This design was run with a modified .lib file in place of the original IHP SG13G2 PDK's. Gate delays, capacitances and power were changed (see the excerpt below), so these are not the results of the original IHP SG13G2. The PDK's .lef, .gds and wire RC files are unchanged.

===== src/rtl/eth_frame_mux_rr.sv =====
// Round-robin N:1 frame multiplexer with whole-frame grant locking
// and a registered valid/ready output stage.
module eth_frame_mux_rr #(
  parameter int NUM_PORTS = 4,
  parameter int WIDTH     = 8
) (
  input  logic                       clk,
  input  logic                       rst_n,
  input  logic [NUM_PORTS*WIDTH-1:0] in_data,
  input  logic [NUM_PORTS-1:0]       in_valid,
  input  logic [NUM_PORTS-1:0]       in_last,
  output logic [NUM_PORTS-1:0]       in_ready,
  output logic [WIDTH-1:0]           out_data,
  output logic                       out_valid,
  output logic                       out_last,
  input  logic                       out_ready,
  output logic [NUM_PORTS-1:0]       grant,
  output logic                       frame_done
);

  localparam int PW = (NUM_PORTS > 1) ? $clog2(NUM_PORTS) : 1;

  typedef enum logic {
    IDLE,
    BUSY
  } state_e;

  state_e               state_q, state_d;
  logic [NUM_PORTS-1:0] grant_q, grant_d;
  logic [PW-1:0]        rr_ptr_q, rr_ptr_d;
  logic [WIDTH-1:0]     out_data_q, out_data_d;
  logic                 out_valid_q, out_valid_d;
  logic                 out_last_q, out_last_d;
  logic                 frame_done_q, frame_done_d;

  logic                 drain_ok;
  logic [NUM_PORTS-1:0] rdy;
  logic                 beat_acc;
  logic [WIDTH-1:0]     sel_data;
  logic                 sel_last;
  logic [PW-1:0]        g_idx;
  logic [NUM_PORTS-1:0] arb_grant;
  logic                 arb_found;
  logic [PW:0]          scan;

  // Output slot is free when empty or being drained this cycle.
  assign drain_ok = !out_valid_q || out_ready;
  assign rdy      = (state_q == BUSY && drain_ok) ? grant_q : '0;
  assign beat_acc = |(in_valid & rdy);

  always_comb begin
    sel_data = '0;
    sel_last = 1'b0;
    g_idx    = '0;
    for (int i = 0; i < NUM_PORTS; i++) begin
      if (grant_q[i]) begin
        sel_data = in_data[i*WIDTH +: WIDTH];
        sel_last = in_last[i];
        g_idx    = PW'(i);
      end
    end
  end

  // First requester at or after rr_ptr, wrapping.
  always_comb begin
    arb_grant = '0;
    arb_found = 1'b0;
    scan      = '0;
    for (int k = 0; k < NUM_PORTS; k++) begin
      scan = {1'b0, rr_ptr_q} + (PW+1)'(k);
      if (scan >= (PW+1)'(NUM_PORTS))
        scan = scan - (PW+1)'(NUM_PORTS);
      if (!arb_found && in_valid[scan[PW-1:0]]) begin
        arb_found                 = 1'b1;
        arb_grant[scan[PW-1:0]]   = 1'b1;
      end
    end
  end

  always_comb begin
    state_d      = state_q;
    grant_d      = grant_q;
    rr_ptr_d     = rr_ptr_q;
    out_data_d   = out_data_q;
    out_valid_d  = out_valid_q;
    out_last_d   = out_last_q;
    frame_done_d = 1'b0;

    if (beat_acc) begin
      out_data_d  = sel_data;
      out_last_d  = sel_last;
      out_valid_d = 1'b1;
    end else if (out_ready) begin
      out_valid_d = 1'b0;
    end

    case (state_q)
      IDLE: begin
        if (arb_found) begin
          grant_d = arb_grant;
          state_d = BUSY;
        end
      end
      BUSY: begin
        if (beat_acc && sel_last) begin
          frame_done_d = 1'b1;
          grant_d      = '0;
          rr_ptr_d     = (g_idx == PW'(NUM_PORTS-1)) ?
                         '0 : g_idx + 1'b1;
          state_d      = IDLE;
        end
      end
      default: state_d = IDLE;
    endcase
  end

  always_ff @(posedge clk or negedge rst_n) begin
    if (!rst_n) begin
      state_q      <= IDLE;
      grant_q      <= '0;
      rr_ptr_q     <= '0;
      out_data_q   <= '0;
      out_valid_q  <= 1'b0;
      out_last_q   <= 1'b0;
      frame_done_q <= 1'b0;
    end else begin
      state_q      <= state_d;
      grant_q      <= grant_d;
      rr_ptr_q     <= rr_ptr_d;
      out_data_q   <= out_data_d;
      out_valid_q  <= out_valid_d;
      out_last_q   <= out_last_d;
      frame_done_q <= frame_done_d;
    end
  end

  assign in_ready   = rdy;
  assign out_data   = out_data_q;
  assign out_valid  = out_valid_q;
  assign out_last   = out_last_q;
  assign grant      = grant_q;
  assign frame_done = frame_done_q;

endmodule

===== config.mk =====
export PLATFORM = ihp-sg13g2
export DESIGN_NAME = eth_frame_mux_rr
export DESIGN_NICKNAME = d
export VERILOG_FILES = /design/src/rtl/eth_frame_mux_rr.sv
export SDC_FILE = /design/constraint.sdc
export NUM_CORES = 1
export LEC_CHECK = 0
export ABC_AREA = 0
export BUFFER_PORTS_ARGS = -buffer_cell sg13g2_buf_2
export CAP_MARGIN = 15
export CORE_MARGIN = 20
export CORE_UTILIZATION = 51
export DETAILED_ROUTE_END_ITERATION = 8
export HOLD_SLACK_MARGIN = 0.1
export LIB_FILES = /design/modified/sg13g2_stdcell_typ_1p20V_25C.lib
export MAX_ROUTING_LAYER = Metal4
export PLACE_DENSITY_LB_ADDON = 0.05
export SYNTH_ARGS = -nofsm -noshare
export SYNTH_HDL_FRONTEND = slang
export SYNTH_SLANG_ARGS = --single-unit

===== constraint.sdc =====
create_clock -name clk -period 1.8 [get_ports clk]
set_input_delay 0.27 -clock clk [delete_from_list [all_inputs] [get_ports clk]]
set_output_delay 0.27 -clock clk [all_outputs]
set_load 0.02 [all_outputs]

===== ihp-sg13g2_excerpts/config.mk =====
# Excerpt of ihp-sg13g2/config.mk
# A value set with ?= is a default, which the design's own settings replace.
export DONT_USE_CELLS += \
sg13g2_lgcp_1 \
sg13g2_sighold \
sg13g2_slgcp_1 \
sg13g2_dfrbp_2
export MIN_ROUTING_LAYER    ?= Metal2
export MAX_ROUTING_LAYER    ?= Metal5

===== ihp-sg13g2_excerpts/tech.lef =====
# Excerpt of ihp-sg13g2/lef/sg13g2_tech.lef
LAYER Metal1
  TYPE ROUTING ;
  DIRECTION HORIZONTAL ;
  PITCH 0.42 ;
  WIDTH 0.16 ;
END Metal1
LAYER Metal2
  TYPE ROUTING ;
  DIRECTION VERTICAL ;
  PITCH 0.48 ;
  WIDTH 0.20 ;
END Metal2
LAYER Metal3
  TYPE ROUTING ;
  DIRECTION HORIZONTAL ;
  PITCH 0.42 ;
  WIDTH 0.20 ;
END Metal3
LAYER Metal4
  TYPE ROUTING ;
  DIRECTION VERTICAL ;
  PITCH 0.48 ;
  WIDTH 0.20 ;
END Metal4
LAYER Metal5
  TYPE ROUTING ;
  DIRECTION HORIZONTAL ;
  PITCH 0.42 ;
  WIDTH 0.20 ;
END Metal5
# Excerpt of ihp-sg13g2/lef/sg13g2_stdcell.lef
SITE CoreSite
  CLASS CORE ;
  SIZE 0.48 BY 3.78 ;
END CoreSite

===== ihp-sg13g2_excerpts/setRC.tcl =====
# Excerpt of ihp-sg13g2/setRC.tcl
# kohm/um and pF/um, for estimates until the routed wires are extracted.
set_layer_rc -layer Metal2 -resistance 2.53519E-03 -capacitance 1.69121E-04
set_layer_rc -layer Metal3 -resistance 1.54329E-03 -capacitance 1.82832E-04
set_layer_rc -layer Metal4 -resistance 6.31424E-04 -capacitance 1.66454E-04
set_layer_rc -layer Metal5 -resistance 6.84051E-04 -capacitance 8.57431E-05
set_wire_rc -signal -resistance 2.07259E-03 -capacitance 1.73072E-04
set_wire_rc -clock -resistance 2.48603E-03 -capacitance 1.44812E-04

===== ihp-sg13g2_excerpts/modified/cells.lib =====
/* modified .lib (not the original values) */
/* An excerpt, not the whole library; the values are the modified ones that the flow read. It holds,
   for a selection of cell families, the type with the most total area after synthesis of run 1.
   Some cells of the worst setup path after layout of run 1 are included. Some of that path's arcs
   have their delay table, with only the index points near the path's slews and loads. The other
   tables are samples, cut to their first index points. Everything else is left out. */
/* /design/modified/sg13g2_stdcell_typ_1p20V_25C.lib (modified) */
library (sg13g2_stdcell_typ_1p20V_25C) {
  delay_model : table_lookup;
  capacitive_load_unit (1,pf);
  leakage_power_unit : "1pW";
  time_unit : "1ns";
  voltage_unit : "1V";
  input_threshold_pct_fall : 50;
  input_threshold_pct_rise : 50;
  nom_voltage : 1.2;
  output_threshold_pct_fall : 50;
  output_threshold_pct_rise : 50;
  slew_lower_threshold_pct_fall : 20;
  slew_lower_threshold_pct_rise : 20;
  slew_upper_threshold_pct_fall : 80;
  slew_upper_threshold_pct_rise : 80;
  power_lut_template (POWER_7x7ds1) {
    variable_1 : input_transition_time;
    variable_2 : total_output_net_capacitance;
  }
  lu_table_template (TIMING_DELAY_7x7ds1) {
    variable_1 : input_net_transition;
    variable_2 : total_output_net_capacitance;
  }
  power_lut_template (passive_POWER_7x1ds1) {
    variable_1 : input_transition_time;
  }
  cell (sg13g2_a21oi_1) {
    area : 9.072;
    cell_leakage_power : 200.335;
    pin (Y) {
      direction : "output";
      function : "!((A1*A2)+B1)";
      timing () {
        related_pin : "A1";
        timing_sense : negative_unate;
        timing_type : combinational;
        cell_rise (TIMING_DELAY_7x7ds1) {
          index_1 ("0.0186, 0.0966");
          index_2 ("0.001, 0.0234, 0.039");
          values ( \
            "0.0328371, 0.125092, 0.188115", \
            "0.0508535, 0.147813, 0.211133" \
          );
        }
      }
      internal_power () {
        related_pin : "B1";
        rise_power (POWER_7x7ds1) {
          index_1 ("0.0186, 0.0966, 0.174");
          index_2 ("0.001, 0.0234");
          values ( \
            "0.00209454, 0.00251245", \
            "0.00203902, 0.00228001", \
            "0.00218285, 0.00220851" \
          );
        }
      }
    }
    pin (A1) {
      direction : "input";
      capacitance : 0.00406879;
      rise_capacitance : 0.00403099;
      fall_capacitance : 0.00410659;
    }
    pin (A2) {
      direction : "input";
      capacitance : 0.00411681;
      rise_capacitance : 0.00417936;
      fall_capacitance : 0.00405427;
    }
    pin (B1) {
      direction : "input";
      capacitance : 0.00388569;
      rise_capacitance : 0.00398088;
      fall_capacitance : 0.00379052;
    }
  }
  cell (sg13g2_and2_1) {
    area : 9.072;
    cell_leakage_power : 320.631;
    pin (X) {
      direction : "output";
      function : "(A*B)";
      timing () {
        related_pin : "A";
        timing_sense : positive_unate;
        timing_type : combinational;
        cell_rise (TIMING_DELAY_7x7ds1) {
          index_1 ("0.0966, 0.174");
          index_2 ("0.001, 0.0234, 0.039");
          values ( \
            "0.112275, 0.191799, 0.241534", \
            "0.136357, 0.216822, 0.266815" \
          );
        }
      }
    }
    pin (A) {
      direction : "input";
      capacitance : 0.00256799;
      rise_capacitance : 0.00256981;
      fall_capacitance : 0.00256615;
    }
    pin (B) {
      direction : "input";
      capacitance : 0.00256148;
      rise_capacitance : 0.00261539;
      fall_capacitance : 0.00250757;
    }
  }
  cell (sg13g2_buf_1) {
    area : 7.2576;
    pin (X) {
      direction : "output";
      function : "A";
      timing () {
        related_pin : "A";
        timing_sense : positive_unate;
        timing_type : combinational;
        cell_rise (TIMING_DELAY_7x7ds1) {
          index_1 ("0.0966, 0.174, 0.3294");
          index_2 ("0.0234, 0.039");
          values ( \
            "0.17012, 0.219877", \
            "0.194688, 0.244351", \
            "0.231083, 0.280652" \
          );
        }
      }
    }
    pin (A) {
      direction : "input";
      capacitance : 0.00248973;
      rise_capacitance : 0.002522;
      fall_capacitance : 0.00245746;
    }
  }
  cell (sg13g2_buf_2) {
    area : 9.072;
    pin (X) {
      direction : "output";
      function : "A";
      timing () {
        related_pin : "A";
        timing_sense : positive_unate;
        timing_type : combinational;
        cell_rise (TIMING_DELAY_7x7ds1) {
          index_1 ("0.0186, 0.0966");
          index_2 ("0.001, 0.0468");
          values ( \
            "0.0639179, 0.14387", \
            "0.1066, 0.187784" \
          );
        }
      }
    }
    pin (A) {
      direction : "input";
      capacitance : 0.00288119;
      rise_capacitance : 0.0029293;
      fall_capacitance : 0.00283307;
    }
  }
  cell (sg13g2_buf_8) {
    area : 23.5872;
    cell_leakage_power : 1537.77;
    pin (X) {
      direction : "output";
      function : "A";
    }
    pin (A) {
      direction : "input";
      capacitance : 0.00942236;
      rise_capacitance : 0.00957974;
      fall_capacitance : 0.00926499;
    }
  }
  cell (sg13g2_dfrbpq_1) {
    area : 48.9888;
    cell_leakage_power : 1312.03;
    pin (Q) {
      direction : "output";
      function : "IQ";
      timing () {
        related_pin : "CLK";
        timing_sense : non_unate;
        timing_type : rising_edge;
        cell_rise (TIMING_DELAY_7x7ds1) {
          index_1 ("0.0186, 0.0966");
          index_2 ("0.001, 0.0234, 0.039");
          values ( \
            "0.156312, 0.221556, 0.264872", \
            "0.193883, 0.259702, 0.303134" \
          );
        }
      }
    }
    pin (CLK) {
      direction : "input";
      capacitance : 0.00351749;
      rise_capacitance : 0.00377107;
      fall_capacitance : 0.00322165;
      internal_power () {
        rise_power (passive_POWER_7x1ds1) {
          index_1 ("0.0186, 0.0966, 0.174");
          values ( \
            "0.0112677, 0.0108737, 0.0109006" \
          );
        }
      }
    }
    pin (D) {
      direction : "input";
      capacitance : 0.00180292;
      rise_capacitance : 0.0017901;
      fall_capacitance : 0.00181574;
    }
    pin (RESET_B) {
      direction : "input";
      capacitance : 0.00646006;
      rise_capacitance : 0.00647267;
      fall_capacitance : 0.00644954;
    }
    ff (IQ,IQN) {
      clear : "RESET_B'";
      clocked_on : "CLK";
      next_state : "D";
    }
  }
  cell (sg13g2_inv_1) {
    area : 5.4432;
    cell_leakage_power : 136.087;
    pin (Y) {
      direction : "output";
      function : "!(A)";
      timing () {
        related_pin : "A";
        timing_sense : negative_unate;
        timing_type : combinational;
        cell_rise (TIMING_DELAY_7x7ds1) {
          index_1 ("0.0186, 0.0966");
          index_2 ("0.001, 0.0234");
          values ( \
            "0.0187139, 0.0772562", \
            "0.0362484, 0.115915" \
          );
        }
      }
    }
    pin (A) {
      direction : "input";
      capacitance : 0.00401443;
      rise_capacitance : 0.00408688;
      fall_capacitance : 0.00394199;
    }
  }
  cell (sg13g2_mux2_1) {
    area : 18.144;
    cell_leakage_power : 357.192;
    pin (X) {
      direction : "output";
      function : "(!S*A0)+(S*A1)";
      timing () {
        related_pin : "A0";
        timing_sense : positive_unate;
        timing_type : combinational;
        cell_rise (TIMING_DELAY_7x7ds1) {
          index_1 ("0.0186, 0.0966, 0.174");
          index_2 ("0.001, 0.0234");
          values ( \
            "0.0567666, 0.107509", \
            "0.0822841, 0.133266", \
            "0.0996486, 0.151272" \
          );
        }
      }
    }
    pin (A0) {
      direction : "input";
      capacitance : 0.00258591;
      rise_capacitance : 0.0026254;
      fall_capacitance : 0.00254641;
    }
    pin (A1) {
      direction : "input";
      capacitance : 0.00268269;
      rise_capacitance : 0.00272202;
      fall_capacitance : 0.00264336;
    }
    pin (S) {
      direction : "input";
      capacitance : 0.00469679;
      rise_capacitance : 0.00473983;
      fall_capacitance : 0.00465375;
    }
  }
  cell (sg13g2_nand2_1) {
    area : 7.2576;
    cell_leakage_power : 98.3072;
    pin (Y) {
      direction : "output";
      function : "!(A*B)";
      timing () {
        related_pin : "A";
        timing_sense : negative_unate;
        timing_type : combinational;
        cell_rise (TIMING_DELAY_7x7ds1) {
          index_1 ("0.0186, 0.0966");
          index_2 ("0.001, 0.0234");
          values ( \
            "0.0152211, 0.0581964", \
            "0.0292828, 0.0867737" \
          );
        }
      }
    }
    pin (A) {
      direction : "input";
      capacitance : 0.00320338;
      rise_capacitance : 0.00324968;
      fall_capacitance : 0.00315708;
    }
    pin (B) {
      direction : "input";
      capacitance : 0.00330571;
      rise_capacitance : 0.00343659;
      fall_capacitance : 0.00317482;
    }
  }
  cell (sg13g2_nor2_1) {
    area : 7.2576;
    cell_leakage_power : 144.287;
    pin (Y) {
      direction : "output";
      function : "!(A+B)";
      timing () {
        related_pin : "A";
        timing_sense : negative_unate;
        timing_type : combinational;
        cell_rise (TIMING_DELAY_7x7ds1) {
          index_1 ("0.0186, 0.0966, 0.174");
          index_2 ("0.001, 0.0234");
          values ( \
            "0.0289441, 0.119313", \
            "0.0452713, 0.140788", \
            "0.0541429, 0.159525" \
          );
        }
      }
    }
    pin (A) {
      direction : "input";
      capacitance : 0.0035576;
      rise_capacitance : 0.00352425;
      fall_capacitance : 0.00359094;
    }
    pin (B) {
      direction : "input";
      capacitance : 0.0034153;
      rise_capacitance : 0.00350154;
      fall_capacitance : 0.00332905;
    }
  }
  cell (sg13g2_o21ai_1) {
    area : 9.072;
    cell_leakage_power : 208.956;
    pin (Y) {
      direction : "output";
      function : "!((A1+A2)*B1)";
      timing () {
        related_pin : "A1";
        timing_sense : negative_unate;
        timing_type : combinational;
        cell_rise (TIMING_DELAY_7x7ds1) {
          index_1 ("0.0186, 0.0966");
          index_2 ("0.001, 0.0234, 0.039");
          values ( \
            "0.0541416, 0.181138, 0.268097", \
            "0.0772321, 0.207386, 0.294574" \
          );
        }
      }
      internal_power () {
        related_pin : "B1";
        rise_power (POWER_7x7ds1) {
          index_1 ("0.0186, 0.0966, 0.174");
          index_2 ("0.001, 0.0234, 0.039");
          values ( \
            "0.00193328, 0.00251954, 0.00251084", \
            "0.0017582, 0.0022501, 0.00229459", \
            "0.00192746, 0.00208497, 0.00224063" \
          );
        }
      }
    }
    pin (A1) {
      direction : "input";
      capacitance : 0.00468645;
      rise_capacitance : 0.00481521;
      fall_capacitance : 0.0045577;
    }
    pin (A2) {
      direction : "input";
      capacitance : 0.00464343;
      rise_capacitance : 0.00490328;
      fall_capacitance : 0.00438359;
    }
    pin (B1) {
      direction : "input";
      capacitance : 0.00446139;
      rise_capacitance : 0.00458647;
      fall_capacitance : 0.0043363;
    }
  }
  cell (sg13g2_or3_1) {
    area : 12.7008;
    cell_leakage_power : 320.657;
    pin (X) {
      direction : "output";
      function : "(A+B+C)";
      timing () {
        related_pin : "A";
        timing_sense : positive_unate;
        timing_type : combinational;
        cell_rise (TIMING_DELAY_7x7ds1) {
          index_1 ("0.0186, 0.0966");
          index_2 ("0.001, 0.0234");
          values ( \
            "0.065202, 0.133519", \
            "0.106496, 0.175212" \
          );
        }
      }
    }
    pin (A) {
      direction : "input";
      capacitance : 0.00290554;
      rise_capacitance : 0.00291739;
      fall_capacitance : 0.0028937;
    }
    pin (B) {
      direction : "input";
      capacitance : 0.00283095;
      rise_capacitance : 0.00287211;
      fall_capacitance : 0.00278979;
    }
    pin (C) {
      direction : "input";
      capacitance : 0.00269145;
      rise_capacitance : 0.00279932;
      fall_capacitance : 0.00258359;
    }
  }
}

Results with the modified .lib:
; Word-level counts from Yosys, hierarchy flattened
; Cells that the tools add are included.
[word_totals]
regBits = 18
out_inout_bits = 19
inputBits = 43
[classes]
n_addsub = 8
n_lt_le_gt_ge = 12
n_bitwise = 5
eq_ne = 3
n_reduce_logical = 18
mux = 51
[ops]
columns = op, count
row1 = $mux W8, 4
row2 = $mux W4, 7
row3 = $mux W1, 23
row4 = $mux W2, 7
row5 = $lt A2 B3 Y1 const B, 4
row6 = $or A4 B4 Y4, 3
row7 = $ge A3 B3 Y1 const B, 3
row8 = $logic_and A1 B1 Y1, 9
row9 = $bmux W1 S2, 4
row10 = $demux W1 S2, 4
row11 = $ge A2 B1 Y1 const B, 4
row12 = $pmux W4 S2, 1
row13 = $sub A2 B1 Y2 const B, 4
row14 = $add A2 B2 Y3 const B, 2
row15 = $and A4 B4 Y4, 1
row16 = $logic_not A1 Y1, 4
row17 = $reduce_and A2 Y1, 2
row18 = $reduce_or A4 Y1, 1
row19 = $add A2 B1 Y3 const B, 1
row20 = $ge A2 B3 Y1 const B, 1
row21 = $add A2 B1 Y2 const B, 1
row22 = $eq A2 B2 Y1 const B, 1
row23 = $ne A2 B1 Y1 const B, 1
row24 = $ne A2 B2 Y1 const B, 1
row25 = 4 further kinds, 4

; Depth between registers and ports, before layout
; Gate-level depths: netlist of run 1.
[logic_depth]
word_depth = 16
mapped_depth = 7

; Least setup slack after synthesis of run 1
; OpenSTA, ideal clock, no wires.
[synth_timing]
path_type = register -> output
from = register grant_q[3], in the netlist grant[3]
to = output port in_ready[3]
n_path_buf = 2
stages_incl_launch_ff = 4
required_time_ns = 1.530
path_slack_ns = 0.778
arrival_ns = 0.752
path_cell_list = dfrbpq_1 > buf_8 > buf_1 > and2_1
[synth_between]
elab_chain_cells = 1
[synth_lines]
columns = element, line_no
row1 = from (decl), 29  ; logic [NUM_PORTS-1:0] grant_q, grant_d;
row2 = from (signal assigned), 128  ; grant_q <= grant_d;
row3 = $mux W4, 48  ; assign rdy = (state_q == BUSY && drain_ok) ? grant_q : '0;
row4 = to (decl), 12  ; output logic [NUM_PORTS-1:0] in_ready,
; No other way between the ends.

; Worst setup path in the final report of run 1
; Same ends and word-level chain as after synthesis.

; The excerpt's cells in the synthesized netlist of run 1
[synth_cells_by_type]
columns = cell, count, total_area_um2
row1 = dfrbpq_1, 18, 881.8
row2 = a21oi_1, 19, 172.4
row3 = o21ai_1, 15, 136.1
row4 = nor2_1, 12, 87.1
row5 = nand2_1, 11, 79.8
row6 = buf_8, 3, 70.8
row7 = and2_1, 7, 63.5
row8 = inv_1, 7, 38.1
row9 = mux2_1, 1, 18.1
row10 = buf_1, 2, 14.5
row11 = or3_1, 1, 12.7
row12 = buf_2, 1, 9.1
row13 = types not in the excerpt (13), 40, 462.6
row14 = all cells, 137, 2046.5

; Cell delays on the worst setup path of the routed design of run 1
; Extracted parasitics: loads include the wires, and delays are computed at the effective capacitance, not at the whole load.
[layout_launch]
path_type = register -> output
launch_clk_at_ns = 0.2343
[layout_arcs]
columns = cell, pins, edges, input_wire_delay_ns, input_transition_ns, fanout, load_pF, cell_delay_ns, t_out_ns
row1 = dfrbpq_1, CLK -> Q, rise -> rise, 0.0000, 0.0832, 5, 0.0252, 0.2580, 0.4923
row2 = buf_1, A -> X, rise -> rise, 0.0002, 0.1082, 7, 0.0360, 0.2135, 0.7061
row3 = and2_1, A -> X, rise -> rise, 0.0006, 0.1734, 1, 0.0043, 0.1479, 0.8546
row4 = buf_2, A -> X, rise -> rise, 0.0000, 0.0409, 1, 0.0242, 0.1165, 0.9712
[layout_capture]
arrival_ns = 0.9715
required_time_ns = 1.5300
path_slack_ns = 0.5585

Results with the modified .lib:
==> results of run 1 <==
-- cells in the final DEF (no fill, tap or decap) --
cell and instances:
nor2b_2 1, nand2b_1 5, nand3_1 1, nand2_2 1, buf_1 12, a221oi_1 10, nor4_1 1, or2_1 1
nand4_1 1, dfrbpq_1 18, or3_1 1, nand2_1 11, buf_2 66, and2_1 7, a21o_1 3, o21ai_1 15
a22oi_1 3, inv_1 9, nand3b_1 1, mux2_1 1, a21oi_1 19, nor3_1 9, nor2_1 12
-- kinds of logic (layout without fill, tap and decap cells) --
logic type,count (synthesis),after routing
buffers and inverters,16,87
and+or+nand+nor,52,52
AOI/OAI and AO/OA,50,50
DFF,18,18
muxes,1,1
-- flip-flops by register name, indices dropped and copies added, names as in the netlist --
signal,cells
grant,4
rr_ptr_q,2
out_data,8
out_valid,1
frame_done,1
state_q,1
out_last,1
-- power breakdown --
group          internal [W]   total, W  switching, W
Combinational     0.0000339  0.0000577     0.0000237
Sequential         0.000538   0.000538             0
Clock             0.0000736   0.000181      0.000107
Total              0.000645   0.000776      0.000131
-- worst paths after layout --
path / from / endpoint
max: grant[3] / in_ready[3]
min: out_ready / out_valid
min reg2reg: out_data[2] / out_data[2]
max reg2reg: grant[2] / rr_ptr_q[1]
max in group asynchronous: rst_n / out_data[0]
min in group asynchronous: rst_n / out_data[4]
-- per-layer routing --
layer	vias to the layer above	global-route usage	part of all wire
Metal4	0	0	0.026
Metal3	29	0.102	0.44
Metal5	-	-	0
Metal1	648	-	-
Metal2	573	0.185	0.53
-- worst min-delay path, delay by kind of cell --
kind,cells,cell delay [ns]
buf+inv,1,0.08
simple gates,2,0.09
-- per-stage QoR --
step           std cells  setup slack (ns)  total power (W)
6_report             208             0.558         0.000776
5_1_grt              208             0.478         0.000800
4_1_cts              208             0.561         0.000780
3_5_place_dp         201             0.616         0.000608
3_3_place_gp         201             0.713         0.000606
2_1_floorplan        137             0.778         0.000562
-- layout make-up --
class | instances | area, sq um | share of cell area
Clock inverter | 2 | 10.9 | 0.00418
Multi-Input combinational cell | 103 | 989 | 0.380
Clock buffer | 5 | 45.4 | 0.0174
Timing Repair Buffer | 73 | 640 | 0.246
Sequential cell | 18 | 882 | 0.338
Inverter | 7 | 38.1 | 0.0146
==> reports/metrics.yaml, run 1 <==
cts:
  clk_pin_slew_ns: 0.08
  cts_setup_buffers: 0
  cts.htree.levels: 2
  cts_buffers: 5
  cts_hold_buffers: 0
  worstSkewPairLatency_ns: 0.23
  cts-root-buf: "buf_2"
  cts-resized-gates: 0
  cts_tree: "built"
  cts_sinks: 18
  clockBufferDepth: 2
logic_synthesis:
  ys_ff_latch: 18
  synthCells: 137
  synthXorXnorAreaFrac: 0
  synth_nets: 180
  ys_types: 25
  ys_top_cells_by_area: "dfrbpq_1 (43%), a21oi_1 (8.4%), a221oi_1 (7.1%)"
  yosys.area_share.simple: 0.218
  ys_warn_count: 1
  syn-cell-area_sq_mm: 0.00205
  ys_top_cells_by_count: "a21oi_1 (19), dfrbpq_1 (18), o21ai_1 (15)"
  synth_comb_area_leader: "compound AO/OA/AOI/OAI gates"
  synth.top_cell.area_share: 0.431
  synth_flop_cell: "dfrbpq_1"
  synth_compound_area_frac: 0.256
  synth_top_area_cell: "dfrbpq_1"
  synthMuxAreaShare: 0.00887
  avgSynthCellArea_sq_um: 14.9
  ys_seq_area_frac: 0.431
  synth.most_common_cell: "a21oi_1"
critical_path:
  crit_fanout: 7
  cp_num_cells: 3
  reg2reg_slack_ns: 0.59
  crit_chain: "buf_1 -> and2_1 -> buf_2"
  critical_path.top_delay_family: "buffers and inverters"
  slowest_stage: "dfrbpq_1"
  reg2reg_depth: 6
  cp-start-kind: "register"
  cpPeakStageDelay_ns: 0.26
  crit_arrival_ns: 0.97
  cp.required_ns: 1.53
  crit_buf_inv: 2
  critPathKind: "reg -> out"
  cp-end-kind: "output pin"
floorplan:
  die_h_microns: 103
  ios: 62
  dieArea_sq_mm: 0.0107
  core_area_sq_mm: 0.00380
  start_util: 0.538
  die_x_microns: 103
  n_tap_cell: 0
  rows: 16
layout:
  utilization: 0.685
  drive_gt1_frac: 0.327
  syn_to_final_growth_pct: 27.3
  fillers: 207
  design_area_sq_mm: 0.00261
  diodes: 0
  layout.nets: 251
grt:
  grt_pass1_vias: 1272
  grt_use_total: 0.0965
  antenna_found_initial: 0
  grt_max_degree: 9
  grt-ovfl-total: 0
  grt_pass1_wl_mm: 8.02
timing:
  holdWs_ns: 0.216
  drv_fanout: 0
  period_minus_slack_ns: 1.24
  setup_viol: 0
  period_share: 0.690
  fin_setup_tns_ns: 0
  slew_headroom: 0.875
  skew_ns: 0.0113
  drv_slew: 0
  max_freq_ghz: 0.805
  hold_viol: 0
  rsz0062_at_grt: "false"
  max_slew.worst_pin.slew_ns: 0.312
detailed_routing:
  drtIter0Drc: 101
  num_vias: 1250
  vias_per_cell: 6.01
  wl_metal2_mm: 2.78
  wl_metal3_mm: 2.29
  dr.pass1.iters: 4
  wl_per_cell_microns: 25.0
  wl_mm: 5.20
  ant_nets: 0
  drcViolationCount: 0
  wl_metal4_microns: 136
flow_run:
  max_cap_violations: 0
pwr:
  ir_drop_v: 0.00319
  p_leak_nw: 209
  power.density_mw_per_mm2: 298
status:
  status: "complete, no violations"
placed_design:
  gp_congestion: 0.653
  port_buffers: 61
  post_dp_cell_area_sq_mm: 0.00255
  dpl.hpwl_mm: 4.39
hold_path:
  hold_class: "in -> reg"
  holdPathStages: 3
Note: power is estimated with default switching activity, not from simulation.
==> run 2: changes to the inputs <==
--- a/config.mk
+++ b/config.mk
@@ -5,11 +5,11 @@
 export SDC_FILE = /design/constraint.sdc
 export NUM_CORES = 1
 export LEC_CHECK = 0
-export ABC_AREA = 0
+export ABC_AREA = 1
 export BUFFER_PORTS_ARGS = -buffer_cell sg13g2_buf_2
 export CAP_MARGIN = 15
 export CORE_MARGIN = 20
-export CORE_UTILIZATION = 51
+export CORE_UTILIZATION = 52
 export DETAILED_ROUTE_END_ITERATION = 8
 export HOLD_SLACK_MARGIN = 0.1
 export LIB_FILES = /design/modified/sg13g2_stdcell_typ_1p20V_25C.lib
==> constraint.sdc (replaced) <==
create_clock -name clk -period 1.19 [get_ports clk]
set_input_delay 0.1785 -clock clk [delete_from_list [all_inputs] [get_ports clk]]
set_output_delay 0.1785 -clock clk [all_outputs]
set_load 0.02 [all_outputs]
Results with the modified .lib:
==> reports/metrics.yaml, run 2 <==
status:
  status: "complete, no violations"
timing:
  rsz0062_at_grt: "false"
  hold_viol: 0
  skew_ns: 0.0105
  setup_viol: 0
  period_minus_slack_ns: 1.07
  slew_headroom: 0.904
  holdWs_ns: 0.145
  drv_slew: 0
  fin_setup_tns_ns: 0
  max_slew.worst_pin.slew_ns: 0.241
  fin_ws_ns: 0.117
  drv_fanout: 0
  max_freq_ghz: 0.932
  period_share: 0.902
critical_path:
  crit_chain: "buf_1 -> buf_2"
  crit_arrival_ns: 0.89
  slowest_stage: "dfrbpq_1"
  crit_fanout: 7
  cp-start-kind: "register"
  cp.required_ns: 1.01
  cpPeakStageDelay_ns: 0.33
  cp-end-kind: "output pin"
  reg2reg_slack_ns: 0.14
  critPathKind: "reg -> out"
logic_synthesis:
  avgSynthCellArea_sq_um: 12.5
  ys_types: 26
  synth_flop_cell: "dfrbpq_1"
  synth_top_area_cell: "dfrbpq_1"
  ys_seq_area_frac: 0.313
  synth_nets: 268
  synthCells: 225
  ys_top_cells_by_area: "dfrbpq_1 (31%), nand2_1 (13%), nor2_1 (8.0%)"
  synth.top_cell.area_share: 0.313
  ys_warn_count: 1
  syn-cell-area_sq_mm: 0.00281
  synth.most_common_cell: "nand2_1"
  ys_ff_latch: 18
  ys_top_cells_by_count: "nand2_1 (49), nor2_1 (31), inv_1 (21)"
detailed_routing:
  wl_per_cell_microns: 21.5
  drcViolationCount: 0
  vias_per_cell: 5.25
  dr.pass1.iters: 4
  num_vias: 1581
  ant_nets: 0
  wl_mm: 6.46
  drtIter0Drc: 67
floorplan:
  n_tap_cell: 0
  dieArea_sq_mm: 0.0129
  die_x_microns: 114
  die_h_microns: 114
  start_util: 0.567
  ios: 62
  rows: 18
  core_area_sq_mm: 0.00496
pwr:
  ir_drop_v: 0.0104
  power.density_mw_per_mm2: 1120
  p_leak_nw: 272
cts:
  cts_setup_buffers: 0
  cts_sinks: 18
  cts-root-buf: "buf_4"
  cts_hold_buffers: 0
  clockBufferDepth: 2
  cts-resized-gates: 0
  cts.htree.levels: 2
  clk_pin_slew_ns: 0.05
  cts_tree: "built"
  worstSkewPairLatency_ns: 0.22
  cts_buffers: 5
layout:
  largest_register_ffs: 8
  syn_to_final_growth_pct: 19.2
  drive_gt1_frac: 0.346
  final_cell_mix: "buf_2 (63), nand2_1 (49), nor2_1 (31)"
  layout_commonest_cell: "buf_2"
  layout.nets: 344
  fillers: 286
  diodes: 0
grt:
  grt_max_degree: 9
  grt_use_total: 0.103
  grt_pass1_vias: 1711
  antenna_found_initial: 0
  grt_pass1_wl_mm: 10.4
  grt-ovfl-total: 0
placed_design:
  dp_slack_ns: 0.179
  dpl.hpwl_mm: 5.57
  gp_congestion: 0.726
  port_buffers: 61
hold_path:
  hold_class: "in -> reg"
flow_run:
  max_cap_violations: 0
run 2: cell count changes after synthesis, sizes merged, moves of 5 or more:
| cell | previous run | this run |
|---|---|---|
| a21oi | 19 | 10 |
| a221oi | 10 | 2 |
| and2 | 7 | 0 |
| inv | 7 | 27 |
| nand2 | 12 | 65 |
| nand3 | 1 | 19 |
| nor2 | 12 | 41 |
| nor2b | 1 | 8 |
| nor3 | 9 | 4 |
| o21ai | 15 | 9 |
run 2: power by group:
part	internal, W	total, W	switching (W)
logic	0.000789	0.00205	0.00126
registers	0.00119	0.00136	0.000165
clock network	0.000200	0.000364	0.000163
total	0.00218	0.00377	0.00159
run 2: final cells by class:
cell class | count | area [sq um] | share of cell area
Timing Repair Buffer | 76 | 673 | 0.201
Inverter | 27 | 176 | 0.0525
Multi-Input combinational cell | 173 | 1540 | 0.459
Clock inverter | 2 | 10.9 | 0.00324
Sequential cell | 18 | 882 | 0.263
Clock buffer | 5 | 72.6 | 0.0216
run 2: worst max-delay path, delay by kind of cell, from the launching register on:
kind	cells	cell delay (ns)
flip-flops	1	0.33
buffers and inverters	2	0.35
run 2: final timing paths:
path                              from     endpoint  cells after the start
max in group asynchronous        rst_n      state_q                      2
min                        in_data[24]  out_data[0]                      3
max reg2reg                rr_ptr_q[0]     grant[3]                     11
min in group asynchronous        rst_n     grant[1]                      1
max                           grant[2]     grant[2]                      2
min reg2reg                out_data[1]  out_data[1]                      2
run 2: cell families after synthesis:
group                  Yosys count  share of synthesized area
and+or+nand+nor                145                      0.442
AOI/OAI and AO/OA               27                     0.0993
DFF                             18                      0.313
muxes                            1                    0.00645
buffers and inverters           34                      0.139
run 2: layer usage:
layer | vias up | share of wire | wire (microns) | GRT usage
Metal1 | 884 | - | - | -
Metal2 | 673 | 0.49 | 3160 | 0.166
Metal3 | 24 | 0.50 | 3210 | 0.133
Metal4 | 0 | 0.014 | 91 | 0
Metal5 | - | 0 | 0 | -
run 2: metrics by stage:
step | area [sq um] | utilization | cells | total power, W
2_1_floorplan | 2810 | - | 225 | 0.00309
4_1_cts | 3350 | 0.676 | 301 | 0.00378
3_5_place_dp | 3270 | 0.659 | 294 | 0.00342
6_report | 3350 | 0.676 | 301 | 0.00377
5_1_grt | 3350 | 0.676 | 301 | 0.00406
3_3_place_gp | 3270 | 0.659 | 294 | 0.00340
==> run 3: changes to the inputs <==
--- a/config.mk
+++ b/config.mk
@@ -5,12 +5,13 @@
 export SDC_FILE = /design/constraint.sdc
 export NUM_CORES = 1
 export LEC_CHECK = 0
-export ABC_AREA = 1
 export BUFFER_PORTS_ARGS = -buffer_cell sg13g2_buf_2
 export CAP_MARGIN = 15
 export CORE_MARGIN = 20
-export CORE_UTILIZATION = 52
+export CORE_UTILIZATION = 47
+export CTS_CLUSTER_DIAMETER = 200
 export DETAILED_ROUTE_END_ITERATION = 8
+export GPL_TIMING_DRIVEN = 0
 export HOLD_SLACK_MARGIN = 0.1
 export LIB_FILES = /design/modified/sg13g2_stdcell_typ_1p20V_25C.lib
 export MAX_ROUTING_LAYER = Metal4
Results with the modified .lib:
==> reports/metrics.yaml, run 3 (same netlist as run 1, synthesis figures left out) <==
critical_path:
  critPathKind: "reg -> out"
  startpoint: "grant[3]"
  crit_top_cell: "buf_8"
  cp-start-kind: "register"
  cp_num_cells: 5
  crit_buf_inv: 4
  reg2reg_depth: 8
  r2r_start: "grant[2]"
  crit_arrival_ns: 0.95
  cpPeakStageDelay_ns: 0.22
  slowest_stage: "dfrbpq_2"
  cp.required_ns: 1.01
  crit_fanout: 8
  crit_chain: "buf_8 -> buf_8 -> buf_16 -> and2_1 -> buf_8"
  critical_path.top_delay_family: "buffers and inverters"
  cp-end-kind: "output pin"
pwr:
  seqPwrFrac: 0.686
  swShare: 0.174
  p_leak_nw: 209
  p_clk_frac: 0.237
  power.internal_w: 0.000980
  ir_drop_v: 0.00416
  power.density_mw_per_mm2: 403
  p_comb_frac: 0.077
  p_switching_w: 0.000206
timing:
  setup_viol: 0
  rsz0062_at_grt: "false"
  max_slew.worst_pin.slew_ns: 0.313
  slew_headroom: 0.875
  drv_fanout: 0
  period_minus_slack_ns: 1.13
  fin_ws_ns: 0.0591
  skew_ns: 0.0125
  max_freq_ghz: 0.884
  period_share: 0.950
  drv_slew: 0
  hold_viol: 0
placed_design:
  dp_cells: 207
  post_dp_cell_area_sq_mm: 0.00266
  gp_congestion: 0.676
  port_buffers: 60
  dp_slack_ns: -0.149
  dpl.hpwl_mm: 4.94
layout:
  final_cell_mix: "buf_2 (64), a21oi_1 (19), o21ai_1 (15), dfrbpq_1 (15), nor2_1 (12)"
  layout.nets: 261
  diodes: 0
  fin_cells: 218
  layout_commonest_cell: "buf_2"
  design_area_sq_mm: 0.00294
  drive_gt1_frac: 0.390
  syn_to_final_growth_pct: 43.8
  largest_register_ffs: 8
cts:
  cts-root-buf: "buf_2"
  clockBufferDepth: 2
  cts_sinks: 18
  cts.htree.levels: 2
  cts_buffers: 5
  worstSkewPairLatency_ns: 0.24
  cts_tree: "built"
  clk_pin_slew_ns: 0.09
floorplan:
  rows: 16
  n_tap_cell: 0
  die_h_microns: 106
  die_x_microns: 106
  start_util: 0.515
  core_area_sq_mm: 0.00398
  ios: 62
  dieArea_sq_mm: 0.0112
hold_path:
  holdPathStages: 3
  hold_class: "in -> reg"
  hp-start: "in_data[24]"
detailed_routing:
  vias_per_cell: 6.01
  ant_nets: 0
  drcViolationCount: 0
  wl_per_cell_microns: 27.6
  dr.pass1.iters: 4
  drtIter0Drc: 77
  num_vias: 1311
  wl_mm: 6.02
grt:
  grt_pass1_wl_mm: 8.98
  grt_max_degree: 9
  grt-ovfl-total: 0
  grt_pass1_vias: 1336
  grt_use_total: 0.105
  antenna_found_initial: 0
flow_run:
  max_cap_violations: 0
status:
  status: "complete, no violations"
run 3: cell count changes in the layout (fill, tap and decap cells not counted), sizes merged, moves of 8 or more:
cell and change:
inv -20, a21oi +9, a221oi +8, nor2 -29
nand3 -18, nand2 -53
run 3: layout make-up:
type,instances,area [sq um]
plain buffers,9,169
clock buffers,5,45.4
clock inverters,2,10.9
fillers,194,1030
inverters,7,38.1
multi-input cells,103,991
flip-flops and latches,18,887
repair buffers,74,802
run 3: power by group through the flow:
stage | Clock [W] | Sequential, W | Combinational (W)
finish | 0.000281 | 0.000813 | 0.0000917
global route | 0.000313 | 0.000810 | 0.0000977
CTS | 0.000281 | 0.000813 | 0.0000910
detailed placement | 0 | 0.000832 | 0.0000908
global placement | 0 | 0.000832 | 0.0000858
floorplan | 0 | 0.000833 | 0.0000170
run 3: tightest hold or removal path: stages:
cell	delay, ns
buf_2	0.07
a21oi_1	0.06
o21ai_1	0.04
run 3: final timing paths:
kind	slack (ns)	endpoint
min in group asynchronous	0.41	grant[2]
worst min register to register	0.28	out_data[4]
max in group asynchronous	0.37	frame_done
worst min-delay path	0.13	out_data[0]
worst max-delay path	0.06	in_ready[3]
worst max register to register	0.07	out_data[5]
run 3: per-layer routing:
metal	GRT usage	vias up	routed length, microns
Metal2	0.202	592	3220
Metal5	-	-	0
Metal4	0.00265	0	267
Metal3	0.110	49	2540
Metal1	-	670	-
run 3: timing repair:
item	CTS	global route
setup buffers	0	3
hold buffers	0	1
hold endpoints to repair	0	1
setup endpoints to repair	15	9
resized for setup	14	13
run 3: through the flow:
stage / hold slack (ns) / power [W] / TNS (ns) / utilization
2_1_floorplan: 0.264 / 0.000850 / 0 / -
3_3_place_gp: 0.256 / 0.000918 / 0 / 0.651
3_5_place_dp: 0.261 / 0.000923 / -1.26 / 0.670
4_1_cts: 0.114 / 0.00119 / 0 / 0.697
5_1_grt: 0.113 / 0.00122 / 0 / 0.740
6_report: 0.131 / 0.00119 / 0 / 0.740
